--- config.mk ---
export PLATFORM = ihp-sg13g2
export DESIGN_NAME = fir_window_feeder
export DESIGN_NICKNAME = d
export VERILOG_FILES = /design/src/rtl/fir_window_feeder.sv
export SDC_FILE = /design/constraint.sdc
export NUM_CORES = 1
export LEC_CHECK = 0
export BUFFER_PORTS_ARGS = -buffer_cell sg13g2_buf_2
export CORE_ASPECT_RATIO = 0.9
export CORE_MARGIN = 20
export CORE_UTILIZATION = 45
export DETAILED_ROUTE_END_ITERATION = 8
export PLACE_DENSITY = 0.73
export SLEW_MARGIN = 5
export SYNTH_ARGS = -nofsm -noshare
export SYNTH_HDL_FRONTEND = slang
export SYNTH_SLANG_ARGS = --single-unit
--- constraint.sdc ---
create_clock -name clk -period 1.1 [get_ports clk]
set_clock_uncertainty 0.15 [all_clocks]
set_input_delay 0.22 -clock clk [delete_from_list [all_inputs] [get_ports clk]]
set_output_delay 0.22 -clock clk [all_outputs]
set_load 0.05 [all_outputs]
--- src/rtl/fir_window_feeder.sv ---
// Sample delay line feeding the symmetric FIR: shifts in one sample per handshake
// and holds the full TAPS-wide window stable until the consumer takes it.
module fir_window_feeder #(
    parameter int N          = 12,
    parameter int TAPS       = 19,
    parameter int ZERO_PRIME = 0,
    parameter int CNT_W      = 16
) (
    input  logic                         clk,
    input  logic                         rst,
    input  logic                         s_valid,
    output logic                         s_ready,
    input  logic [N-1:0]                 s_data,
    input  logic                         flush,
    output logic                         win_valid,
    input  logic                         win_ready,
    output logic [TAPS*N-1:0]            win_data,
    output logic [$clog2(TAPS+1)-1:0]    fill_cnt,
    output logic [CNT_W-1:0]             win_cnt
);

    localparam int FILL_W = $clog2(TAPS + 1);
    localparam logic [FILL_W-1:0] FULL = FILL_W'(TAPS);

    typedef enum logic [1:0] {EMPTY, FILLING, STREAMING} state_t;

    state_t              r_state;
    state_t              w_state_nxt;
    logic [N-1:0]        r_taps [TAPS];
    logic [FILL_W-1:0]   r_fill;
    logic [FILL_W-1:0]   w_fill_nxt;
    logic                r_win_valid;
    logic [CNT_W-1:0]    r_win_cnt;
    logic                w_accept;
    logic                w_emit;
    logic                w_take;

    // Combinational win_ready -> s_ready path lets a held window be replaced in the same cycle.
    assign s_ready    = !rst && !flush && (!r_win_valid || win_ready);
    assign w_accept   = s_valid && s_ready;
    assign w_take     = r_win_valid && win_ready && !flush;
    assign w_fill_nxt = (r_fill == FULL) ? FULL : r_fill + 1'b1;

    always_comb begin
        w_state_nxt = r_state;
        case (r_state)
            EMPTY:     w_state_nxt = (TAPS == 1 || ZERO_PRIME != 0) ? STREAMING : FILLING;
            FILLING:   if (w_fill_nxt == FULL) w_state_nxt = STREAMING;
            default:   w_state_nxt = STREAMING;
        endcase
    end

    assign w_emit = w_accept && (w_state_nxt == STREAMING);

    always_ff @(posedge clk) begin
        if (rst) begin
            r_state     <= EMPTY;
            r_fill      <= '0;
            r_win_valid <= 1'b0;
            r_win_cnt   <= '0;
            for (int k = 0; k < TAPS; k++) r_taps[k] <= '0;
        end else if (flush) begin
            r_state     <= EMPTY;
            r_fill      <= '0;
            r_win_valid <= 1'b0;
            for (int k = 0; k < TAPS; k++) r_taps[k] <= '0;
        end else begin
            if (w_take) r_win_cnt <= r_win_cnt + 1'b1;
            if (w_accept) begin
                for (int k = TAPS - 1; k > 0; k--) r_taps[k] <= r_taps[k-1];
                r_taps[0]   <= s_data;
                r_fill      <= w_fill_nxt;
                r_state     <= w_state_nxt;
                r_win_valid <= w_emit;
            end else if (win_ready) begin
                r_win_valid <= 1'b0;
            end
        end
    end

    for (genvar k = 0; k < TAPS; k++) begin : g_win
        assign win_data[k*N +: N] = r_taps[k];
    end

    assign win_valid = r_win_valid;
    assign fill_cnt  = r_fill;
    assign win_cnt   = r_win_cnt;

endmodule
======== Word-level counts from Yosys, hierarchy flattened ========
Memories as Yosys holds them, arrays and structs flattened.
Cells that the tools add are included.
operators by class
  $add $sub $neg .......................... 2
  multiply operators ...................... 0
  divide/modulo/power cells ............... 0
  $lt $le $gt $ge ......................... 0
  equality and inequality tests ........... 4
  shift-type cells ........................ 0
  multiplexer cells ....................... 52
  bitwise logic cells ..................... 39
  reductions and logical operators ........ 14
operators by type and width
  kind                                                                    count
  12-bit 2-to-1 mux                                                       38
  1-bit bitwise OR                                                        38
  16-bit by 1-bit adder with 16-bit output (second input constant)        1
  1-bit 2-to-1 mux                                                        11
  5-bit equality test (second input constant)                             2
  1-bit logical AND                                                       6
  5-bit by 1-bit adder with 5-bit output (second input constant)          1
  5-bit 2-to-1 mux                                                        1
  2-bit case mux with 2 select lines                                      1
  1-bit logical NOT                                                       3
  2-bit by 1-bit equality test with 1-bit output (second input constant)  1
  2-bit equality test (second input constant)                             1
  2-bit logical NOT                                                       1
  2-bit 2-to-1 mux                                                        1
  2-bit AND reduction                                                     1
  2-bit nonzero test                                                      1
  2-bit OR reduction                                                      1
  1-bit logical OR                                                        1
  1-bit inverter                                                          1
storage, ports and cells
  bits in registers ....................... 24
  latch bits .............................. 0
  memory bits (writable) .................. 228
  ROM bits ................................ 0
  word-level logic and storage cells ...... 116
  memories kept ........................... 1
memories
  name    words  bits a word  read ports  clocked after memory_dff  write ports  RTL line  text
  r_taps  19     12           19          0                         19           29        logic [N-1:0] r_taps [TAPS];

======== Longest topological paths before layout ========
Gate-level depths: netlist (run 1).
  word-level depth ........................ 9
  gate-level depth with buffers ........... 7
  mapped depth without buffers ............ 4

======== Worst setup path after synthesis (run 1) ========
No wires, ideal clock.
  path kind ............................... register to register
  from .................................... register r_win_cnt[3], in the netlist win_cnt[3]
  to ...................................... register r_win_cnt[15], in the netlist win_cnt[15]
  library setup time ...................... 122 ps
  arrival time ............................ 1073 ps
  data required time ...................... 828 ps
  slack ................................... -245 ps
  cell stages (with the launch flop) ...... 6
  path buffers ............................ 1
  period minus slack after synthesis ...... 1345 ps
  cell sequence ........................... dfrbpq_1 -> and4_2 -> nand4_1 -> buf_4 -> nor3_2 -> mux2_1
on the way
  cells in the longest elaborated chain, start to end .. 1
ends and longest elaborated chain
  what                                      RTL line  text
  start, declared                           33        logic [CNT_W-1:0] r_win_cnt;
  start signal, assigned                    68        if (w_take) r_win_cnt <= r_win_cnt + 1'b1;
  16-bit by 1-bit adder with 16-bit output  68
Every way passes these cells.
A chain may end at the register's enable or synchronous reset.

======== Worst setup path in the final report (run 1) ========
  from .................................... register r_win_valid, in the netlist win_valid
  to ...................................... register r_win_cnt[15], in the netlist win_cnt[15]
on the way
  cells in the longest elaborated chain, start to end .. 3
ends and longest elaborated chain
  what                             RTL line  text
  start, declared                  32        logic r_win_valid;
  start signal, assigned           74        r_win_valid <= w_emit;
  1-bit logical AND (2 in series)  41        assign w_take = r_win_valid && win_ready && !flush;
  2-bit AND reduction (no line)    -
Every way passes these cells.

==> run summary, run 1 <==
GRT
--------------------------------------------------------------------------------
Number of global-route vias before repair .........................        10240
Initial antenna violation count ...................................            0
Total Routing Usage GR ............................................       10.35%
Leftover overflow at the end of global routing ....................            0
Maximum number of pins on one net before global-route repair ......            9
Wire length of the first global-routing pass ......................     76170 um

CLOCKING
--------------------------------------------------------------------------------
CTS tree ..........................................................         done
Buffer depth of the longest clock path ............................            3
CTS clk-pin slew, worst paths .....................................      0.03 ns
H-Tree Level Count ................................................            3
Number of clock sinks .............................................          252
Clock tree root driver cell ....................................... sg13g2_buf_8
CTS Buf Count .....................................................           41
Latest clock arrival within the worst-skew pair ...................      0.29 ns

CELLS AND AREA
--------------------------------------------------------------------------------
Register area .....................................................   12410 um^2
Post-route insts no fill ..........................................         1823
Commonest non-fill, non-tap cell in the layout .................... sg13g2_nand2_2
Count of fill cells added during filler insertion .................         1489
Number of antenna diodes ..........................................            0
Utilization after layout ..........................................       77.54%
Final Instance Area ...............................................   33730 um^2
Most used cells in the layout excluding fill and tap cells ........ 271 x sg13g2_nand2_2, 252 x sg13g2_tiehi, 219 x sg13g2_a21oi_2, 216 x sg13g2_dfrbpq_1, 195 x sg13g2_nand2_1
Synth-to-Final Area Change ........................................       69.32%
Multi-input logic area ............................................    8546 um^2
Nets ..............................................................         1841
Fraction of final layout cells with drive strength greater than 1 .       55.24%

FLOW RUN
--------------------------------------------------------------------------------
Number of max-capacitance violations reported .....................            0

DRT
--------------------------------------------------------------------------------
Count of antenna-violating nets left after detailed routing .......            0
WL Metal4 .........................................................      1791 um
First-pass detailed-route iteration total .........................            5
Routed via count divided by cell count ............................        5.543
Total routed wire length on the Metal2 layer ......................     32670 um
Starting DRC count in detailed routing ............................          618
Metal3 wire length ................................................     21940 um
Via count .........................................................        10110
Top metal layer carrying routed signals ...........................       Metal4
Detailed-route wire length ........................................     56400 um
Average wire length per cell after detail routing .................     30.94 um
Remaining design rule violation count .............................            0

CRITICAL PATH
--------------------------------------------------------------------------------
Critical Path RT ..................................................      1.13 ns
Critical Path Source Type .........................................    flip-flop
Crit-path max FO ..................................................            6
Kind of critical path ............................................. flip-flop to flip-flop
Type of destination of the critical path ..........................    flip-flop
Worst endpoint data arrival time ..................................      1.30 ns

PLACED DESIGN
--------------------------------------------------------------------------------
Post-placement worst setup slack ..................................   -0.5999 ns
Detailed placement HPWL ...........................................     36450 um
Gpl congestion ....................................................       0.5959
Post-placement cell count .........................................         1740
Cell area after placement .........................................   25240 um^2
Port buffer count .................................................          267

TIMING
--------------------------------------------------------------------------------
Max transition margin .............................................       89.33%
Worst slew pin tran ...............................................    0.2674 ns
Fin. max-slew vios ................................................            0
Final period demand of the worst path .............................     1.270 ns
Setup slack of the critical path after layout .....................   -0.1700 ns
Highest clock rate ................................................    787.4 MHz
Number of hold violations in the final report .....................            0
Fraction of the cycle the final worst path needs ..................       115.5%
Setup repair after global routing missed its margin ...............          yes
Final TNS setup ...................................................    -10.07 ns
Worst-case hold slack .............................................   0.09556 ns
Pins over their fanout limit ......................................            0
Setup-violating endpoint count in the final report ................          237

YOSYS
--------------------------------------------------------------------------------
Synth area leader ................................................. sg13g2_dfrbpq_1
Area contributors post-synth ...................................... sg13g2_dfrbpq_1 62%, sg13g2_nand2_1 17%, sg13g2_a21oi_1 11%
Mean area per synthesized cell ....................................   17.74 um^2
Flip-flop and latch count after synthesis .........................          252
Area of the mapped netlist ........................................   19920 um^2
Cell count after synthesis ........................................         1123
Count of synthesis-stage warnings from yosys ......................            2
Distinct cells, synth .............................................           29
Portion of the post-synthesis area used by sequential elements ....       61.98%
Area share of the leading cell type in the synthesized netlist ....       61.98%

FLOORPLAN
--------------------------------------------------------------------------------
Cell row count ....................................................           52
Count of inserted tapcells ........................................            0
Width of the chip .................................................     261.8 um
Die Footprint .....................................................   62720 um^2
I/O pin count .....................................................          268
Starting utilization of the core area .............................       45.80%
Chip height .......................................................     239.6 um
Area of the core ..................................................   43490 um^2

PWR
--------------------------------------------------------------------------------
PnR Total Power ...................................................     21.41 mW
Static leakage power ..............................................      1018 nW
Peak supply drop ..................................................     8.197 mV
Power density cells ............................................... 634.7 nW/um^2

OUTCOME
--------------------------------------------------------------------------------
Run status ........................................................ finished, violations left
Violations in the final reports ................................... negative setup slack

HOLD PATH
--------------------------------------------------------------------------------
Class of the most critical hold timing path ....................... input port to flip-flop

critical path: stages (launching register included):
cell and delay [ns]:
sg13g2_dfrbpq_2 0.20, sg13g2_and2_1 0.15, sg13g2_nand4_1 0.21, sg13g2_buf_4 0.16
sg13g2_nor3_2 0.11, sg13g2_mux2_1 0.18
path summary, 6_finish.rpt:
path         cells past startpoint      startpoint             end  slack, ns
max reg2reg                      5       win_valid     win_cnt[15]      -0.17
min reg2reg                      2  r_taps[0][217]  r_taps[0][217]       0.15
min                              3             rst      win_cnt[3]        0.1
max                              5       win_valid     win_cnt[15]      -0.17
layer usage:
metal	up-vias	track usage, %
Metal4	0	0.05505
Metal2	4799	27.69
Metal5	-	0
Metal1	5039	-
Metal3	267	15.04
cell usage after synthesis:
library cell	n
sg13g2_buf_4	23
sg13g2_nand3_1	4
sg13g2_buf_8	23
sg13g2_nand4_1	5
sg13g2_nor3_2	2
sg13g2_nor2b_1	2
sg13g2_mux2_1	2
sg13g2_buf_1	27
sg13g2_buf_2	12
sg13g2_or2_1	1
sg13g2_or3_1	9
sg13g2_inv_1	5
sg13g2_and2_1	5
sg13g2_nand2_1	466
sg13g2_tiehi	1
sg13g2_nor2b_2	1
sg13g2_and3_1	1
sg13g2_xnor2_1	2
sg13g2_and4_1	1
sg13g2_xor2_1	5
sg13g2_dfrbpq_1	252
sg13g2_a21oi_1	244
sg13g2_nor3_1	1
sg13g2_o21ai_1	11
sg13g2_nor2_1	13
sg13g2_and2_2	1
sg13g2_nand3b_1	1
sg13g2_and4_2	2
sg13g2_nand2b_2	1
logic make-up (layout without fill, tap and decap cells):
group,count (synthesis),in the layout,share of synthesized area (%)
AOI/OAI and AO/OA,255,255,11.61
xor gates and xnor gates,7,7,0.5101
buffers and inverters,90,539,6.067
DFF,252,252,61.98
muxes,2,2,0.1822
other,1,252,0.03644
and+or+nand+nor,516,516,19.61
repair_timing:
action,CTS,global route
resized for setup,529,440
hold endpoints to repair,12,0
endpoints found under the setup margin,239,386
pin swaps,197,65
setup buffers,26,13
hold buffers,12,0
final cells by class:
cell class	count	area share, %
inverters	5	0.08070
repair buffers	492	27.39
tie cells	252	5.423
clock buffers	41	4.933
multi-input cells	780	25.34
clock inverters	1	0.03228
flip-flops and latches	252	36.80
registers in the layout, summed over array words and instances (netlist names):
signal and cells:
r_state 2, r_taps 228, fill_cnt 5, win_cnt 16, win_valid 1
power breakdown:
part           switching, mW  internal (mW)  total (mW)
clock                   2.74           4.83        7.58
sequential            0.0156           12.4        12.5
combinational          0.664          0.706        1.37
(Power assumes the default switching activity.)
==> run 2, diff against run 1 <==
- SKIP_LAST_GASP: unset -> 1
==> run summary, run 2 (synthesis results as in run 1) <==
CLOCKING
--------------------------------------------------------------------------------
CTS tree ..........................................................         done
Latest clock arrival within the worst-skew pair ...................      0.29 ns
Buffer depth of the longest clock path ............................            3
Number of clock sinks .............................................          252
Clock tree root driver cell ....................................... sg13g2_buf_8
H-Tree Level Count ................................................            3
CTS clk-pin slew, worst paths .....................................      0.03 ns
CTS Buf Count .....................................................           41

PLACED DESIGN
--------------------------------------------------------------------------------
Post-placement worst setup slack ..................................   -0.5999 ns
Port buffer count .................................................          267
Gpl congestion ....................................................       0.5959
Cell area after placement .........................................   25240 um^2
Detailed placement HPWL ...........................................     36450 um

CRITICAL PATH
--------------------------------------------------------------------------------
Crit-path leading delay family ....................................   flip-flops
Critical Path Source Type .........................................    flip-flop
Chain of cells forming the critical path .......................... nand2b_2 -> buf_2 -> and2_1 -> buf_8
Type of destination of the critical path ..........................   output pin
Kind of critical path ............................................. flip-flop to output pin
Critical Path RT ..................................................      0.73 ns
Worst stage delay on the critical path ............................      0.19 ns
Critical-path top delay cell ...................................... sg13g2_dfrbpq_2
Crit-path max FO ..................................................            3
Worst endpoint data arrival time ..................................      0.85 ns
Worst path buffer plus inverter count .............................            2

DRT
--------------------------------------------------------------------------------
Detailed-route wire length ........................................     56180 um
Via count .........................................................        10170
Average wire length per cell after detail routing .................     30.75 um
Routed via count divided by cell count ............................        5.568
Count of antenna-violating nets left after detailed routing .......            0
Starting DRC count in detailed routing ............................          682
Remaining design rule violation count .............................            0
First-pass detailed-route iteration total .........................            4

CELLS AND AREA
--------------------------------------------------------------------------------
Count of fill cells added during filler insertion .................         1495
Final Instance Area ...............................................   33760 um^2
Multi-input logic area ............................................    8511 um^2
Fraction of final layout cells with drive strength greater than 1 .       54.35%
Synth-to-Final Area Change ........................................       69.50%
Commonest non-fill, non-tap cell in the layout .................... sg13g2_nand2_2
Max FFs per register ..............................................          228
Register area .....................................................   12400 um^2
Top reg by flops ..................................................       r_taps
Nets ..............................................................         1845
Number of antenna diodes ..........................................            0
Most used cells in the layout excluding fill and tap cells ........ 269 x sg13g2_nand2_2, 252 x sg13g2_tiehi, 222 x sg13g2_dfrbpq_1, 216 x sg13g2_a21oi_2, 197 x sg13g2_nand2_1

GRT
--------------------------------------------------------------------------------
Leftover overflow at the end of global routing ....................            0
Initial antenna violation count ...................................            0
Wire length of the first global-routing pass ......................     75620 um
Global-route track usage on Metal3 ................................       15.05%
Most heavily used metal layer in global routing ...................       Metal2
Grt Metal2 use ....................................................       27.34%
Metal4 usage in global routing ....................................    0.006881%
Total Routing Usage GR ............................................       10.26%
Number of global-route vias before repair .........................        10200
Maximum number of pins on one net before global-route repair ......            9

TIMING
--------------------------------------------------------------------------------
Number of hold violations in the final report .....................            0
Fin. max-slew vios ................................................            0
Final period demand of the worst path .............................     1.217 ns
Fraction of the cycle the final worst path needs ..................       110.6%
Pins over their fanout limit ......................................            0
Worst slew pin tran ...............................................    0.2555 ns
Setup repair after global routing missed its margin ...............          yes
Setup slack of the critical path after layout .....................   -0.1167 ns
Setup-violating endpoint count in the final report ................          218
Max transition margin .............................................       89.81%
Highest clock rate ................................................    821.9 MHz

FLOORPLAN
--------------------------------------------------------------------------------
I/O pin count .....................................................          268
Chip height .......................................................     239.6 um
Die Footprint .....................................................   62720 um^2
Width of the chip .................................................     261.8 um
Starting utilization of the core area .............................       45.80%
Area of the core ..................................................   43490 um^2
Cell row count ....................................................           52
Count of inserted tapcells ........................................            0

FLOW RUN
--------------------------------------------------------------------------------
Number of max-capacitance violations reported .....................            0

PWR
--------------------------------------------------------------------------------
Power density cells ............................................... 634.8 nW/um^2
Static leakage power ..............................................      1014 nW
Peak supply drop ..................................................     10.66 mV

OUTCOME
--------------------------------------------------------------------------------
Violations in the final reports ................................... negative setup slack
Run status ........................................................ finished, violations left

HOLD PATH
--------------------------------------------------------------------------------
Class of the most critical hold timing path ....................... input port to flip-flop

run 2: final timing paths:
check	from	end	slack (ns)	cells after the start
setup / recovery	win_valid	s_ready	-0.12	4
hold / removal	rst	win_cnt[0]	0.07	3
setup reg to reg	win_valid	r_taps[0][91]	-0.11	9
hold reg to reg	r_taps[0][217]	r_taps[0][217]	0.15	2
run 2: cell type report:
cell class / instances / area share [%]
inverter: 5 / 0.08061
clock inverter: 1 / 0.03224
clock buffer: 41 / 4.928
tie: 252 / 5.417
sequential: 252 / 36.73
timing repair buffer: 496 / 27.61
multi-input combinational: 780 / 25.21
run 2: repair_timing:
| item | 4_1_cts | 5_1_grt |
|---|---|---|
| hold buffers | 12 | 0 |
| endpoints found under the setup margin | 239 | 375 |
| setup buffers | 26 | 17 |
| pin swaps | 168 | 86 |
| gates resized for setup | 485 | 465 |
| endpoints found under the hold margin | 12 | 0 |
run 2: per-stage QoR:
stage                     setup TNS, ns  hold WS (ns)  cells  power [mW]  utilization (%)
final                            -7.741       0.07347   1827       21.43            77.62
after global routing             -24.54       0.06476   1827       21.83            77.62
after CTS                        -8.631       0.02487   1818       21.18            70.90
after detailed placement         -52.21        0.1379   1740       13.26            58.02
after global placement           -36.65        0.1326   1734       13.25            57.92
after floorplan                 -0.4013        0.1223   1374       13.00                -
run 2: where the power goes:
group | internal (mW) | switching, mW | total (mW)
combinational | 0.730 | 0.668 | 1.40
clock | 4.83 | 2.74 | 7.57
sequential | 12.4 | 0.0158 | 12.5
total | 18.0 | 3.42 | 21.4
run 2: tightest hold or removal path, cell delays in order:
cell and delay, ns:
sg13g2_buf_2 0.06, sg13g2_buf_1 0.13, sg13g2_nor2_1 0.06
run 2: metal layers:
layer   wire length (um)  vias up
Metal4              1587        0
Metal3             21790      272
Metal5                 0        -
Metal1                 -     5039
Metal2             32810     4861
==> run 3, diff against run 2 <==
- CORE_MARGIN: 20 -> 22
- RECOVER_POWER: unset -> 25
==> run summary, run 3 (synthesis results as in run 1) <==
PWR
--------------------------------------------------------------------------------
Switching power summed over all nets ..............................     3.331 mW
Sequential share of power .........................................        58.4%
PnR Total Power ...................................................     21.34 mW
Relative contribution of combinational cells to total power .......         6.4%
Peak supply drop ..................................................     14.42 mV
Sw frac ...........................................................       15.61%
Internal power component ..........................................     18.01 mW
Static leakage power ..............................................      1040 nW
Share of power burned in the clock network ........................        35.2%
Power density cells ............................................... 650.9 nW/um^2

TIMING
--------------------------------------------------------------------------------
Final period demand of the worst path .............................     1.222 ns
Setup slack of the critical path after layout .....................   -0.1218 ns
Max transition margin .............................................       93.28%
Worst slew pin tran ...............................................    0.1686 ns
Setup-violating endpoint count in the final report ................          220
Highest clock rate ................................................    818.5 MHz
Pins over their fanout limit ......................................            0
Fin. max-slew vios ................................................            0
Fraction of the cycle the final worst path needs ..................       111.1%
Number of hold violations in the final report .....................            0
Setup repair after global routing missed its margin ...............          yes

DRT
--------------------------------------------------------------------------------
Routed via count divided by cell count ............................        5.423
Count of antenna-violating nets left after detailed routing .......            0
Detailed-route wire length ........................................     52800 um
Remaining design rule violation count .............................            0
Average wire length per cell after detail routing .................     28.99 um
Via count .........................................................         9875
Starting DRC count in detailed routing ............................          530
First-pass detailed-route iteration total .........................            4

CELLS AND AREA
--------------------------------------------------------------------------------
Most used cells in the layout excluding fill and tap cells ........ 252 x sg13g2_tiehi, 247 x sg13g2_nand2_1, 236 x sg13g2_dfrbpq_1, 219 x sg13g2_nand2_2, 182 x sg13g2_buf_2
Count of fill cells added during filler insertion .................         1611
Post-route insts no fill ..........................................         1821
Synth-to-Final Area Change ........................................       64.62%
Max FFs per register ..............................................          228
Nets ..............................................................         1839
Commonest non-fill, non-tap cell in the layout .................... sg13g2_tiehi
Fraction of final layout cells with drive strength greater than 1 .       47.01%
Number of antenna diodes ..........................................            0
Top reg by flops ..................................................       r_taps

GRT
--------------------------------------------------------------------------------
Total Routing Usage GR ............................................       9.949%
Maximum number of pins on one net before global-route repair ......            9
Number of global-route vias before repair .........................         9983
Leftover overflow at the end of global routing ....................            0
Initial antenna violation count ...................................            0
Wire length of the first global-routing pass ......................     74110 um

HOLD PATH
--------------------------------------------------------------------------------
Launch instance of the worst min-delay path .......................          rst
Worst min-delay path endpoint .....................................  fill_cnt[0]
Hold Path Stages ..................................................            5
Class of the most critical hold timing path ....................... input port to flip-flop

CRITICAL PATH
--------------------------------------------------------------------------------
Critical-path top delay cell ...................................... sg13g2_dfrbpq_2
Crit-path max FO ..................................................            7
Critical Path RT ..................................................      1.11 ns
Crit-path leading delay family .................................... buffers and inverters
Worst stage delay on the critical path ............................      0.18 ns
End of the worst register-to-register path ........................ r_taps[0][175]
Reg2reg start .....................................................    win_valid
Reg2Reg Depth .....................................................            8
Worst reg2reg setup slack .........................................     -0.12 ns
Worst path buffer plus inverter count .............................            4
Most common cell type on the critical path ........................ sg13g2_buf_16
Critical Path Source Type .........................................    flip-flop
Kind of critical path ............................................. flip-flop to flip-flop
Chain of cells forming the critical path .......................... nand2b_2 -> buf_1 -> and2_2 -> buf_16 -> buf_16 -> buf_2 -> nand2_1 -> a21oi_1
Type of destination of the critical path ..........................    flip-flop
Worst endpoint data arrival time ..................................      1.23 ns

FLOORPLAN
--------------------------------------------------------------------------------
Count of inserted tapcells ........................................            0
Die Footprint .....................................................   64740 um^2
Width of the chip .................................................     265.8 um
Cell row count ....................................................           52
Chip height .......................................................     243.6 um
Area of the core ..................................................   43490 um^2
I/O pin count .....................................................          268
Starting utilization of the core area .............................       45.80%

PLACED DESIGN
--------------------------------------------------------------------------------
Port buffer count .................................................          267
Gpl congestion ....................................................       0.5857
Detailed placement HPWL ...........................................     36310 um
Post-placement cell count .........................................         1741

OUTCOME
--------------------------------------------------------------------------------
Violations in the final reports ................................... negative setup slack
Run status ........................................................ finished, violations left

CLOCKING
--------------------------------------------------------------------------------
CTS Buf Count .....................................................           41
Clock tree root driver cell ....................................... sg13g2_buf_8
CTS clk-pin slew, worst paths .....................................      0.03 ns
CTS tree ..........................................................         done
Latest clock arrival within the worst-skew pair ...................      0.29 ns
H-Tree Level Count ................................................            3
Number of clock sinks .............................................          252
Buffer depth of the longest clock path ............................            3

FLOW RUN
--------------------------------------------------------------------------------
Number of max-capacitance violations reported .....................            0

==> run 3: cell types whose count changed in the layout (fill, tap and decap cells not counted), moves of 11 or more <==
cell / delta
sg13g2_a21oi_1: +83
sg13g2_a21oi_2: -83
sg13g2_nand2_1: +50
sg13g2_nand2_2: -50
sg13g2_buf_2: +18
sg13g2_buf_8: -18
sg13g2_dfrbpq_1: +14
sg13g2_dfrbpq_2: -14
sg13g2_buf_1: -11
==> run 3: how the worst max path moves through the flow <==
stage               start        endpoint  slack, ns  cells past startpoint
6_report        win_valid  r_taps[0][175]      -0.12                      8
2_1_floorplan  win_cnt[1]     win_cnt[14]      -0.12                      5
5_1_grt         win_valid  r_taps[0][175]      -0.22                      8
3_5_place_dp    win_ready  r_taps[0][140]      -0.51                      9
4_1_cts         win_valid         s_ready      -0.11                      4
3_3_place_gp    win_ready   r_taps[0][70]      -0.19                      8
==> run 3: stage by stage <==
| stage | TNS [ns] | area, um^2 | hold WS, ns | setup WS (ns) | util (%) |
|---|---|---|---|---|---|
| 6_report | -8.722 | 32790 | 0.08447 | -0.1218 | 75.39 |
| 5_1_grt | -27.17 | 32790 | 0.06321 | -0.2151 | 75.39 |
| 4_1_cts | -9.258 | 30660 | 0.04710 | -0.1133 | 70.49 |
| 3_5_place_dp | -50.81 | 25450 | 0.1356 | -0.5075 | 58.52 |
| 3_3_place_gp | -34.65 | 25420 | 0.1319 | -0.1947 | 58.43 |
| 2_1_floorplan | -0.4013 | 21770 | 0.1223 | -0.1186 | - |
==> run 3: final cells by class <==
type | count | area, um^2 | area share [%]
Tie cell | 252 | 1829 | 5.578
Clock inverter | 1 | 10.89 | 0.03320
Timing Repair Buffer | 490 | 8990 | 27.42
Multi-Input combinational cell | 780 | 7894 | 24.08
Sequential cell | 252 | 12370 | 37.74
Clock buffer | 41 | 1664 | 5.074
Inverter | 5 | 27.22 | 0.08300
==> run 3: power groups by stage <==
stage	Combinational, mW	Sequential, mW	Clock, mW
after floorplan	0.414	12.6	0
after global placement	0.735	12.6	0
after detailed placement	0.744	12.6	0
after CTS	1.19	12.5	7.54
after global routing	1.44	12.5	7.89
final	1.37	12.5	7.51
==> run 3: worst register-to-register path: stages (launching register included) <==
cell and delay, ns:
sg13g2_dfrbpq_2 0.18, sg13g2_nand2b_2 0.05, sg13g2_buf_1 0.07, sg13g2_and2_2 0.17, sg13g2_buf_16 0.12, sg13g2_buf_16 0.08
sg13g2_buf_2 0.10, sg13g2_nand2_1 0.08, sg13g2_a21oi_1 0.09
==> run 3: timing repair <==
action                                  in CTS  in global routing
gates resized for setup                    421                344
hold endpoints to repair                    12                  0
pin swaps                                  126                 88
endpoints found under the setup margin     247                353
hold buffers                                12                  0
setup buffers                               22                  5
==> run 3: routing by layer <==
metal	wire (um)	up-vias	global-route usage (%)
Metal5	7	-	0
Metal2	30540	4632	26.41
Metal1	-	5049	-
Metal4	1499	2	0.2986
Metal3	20750	192	14.44
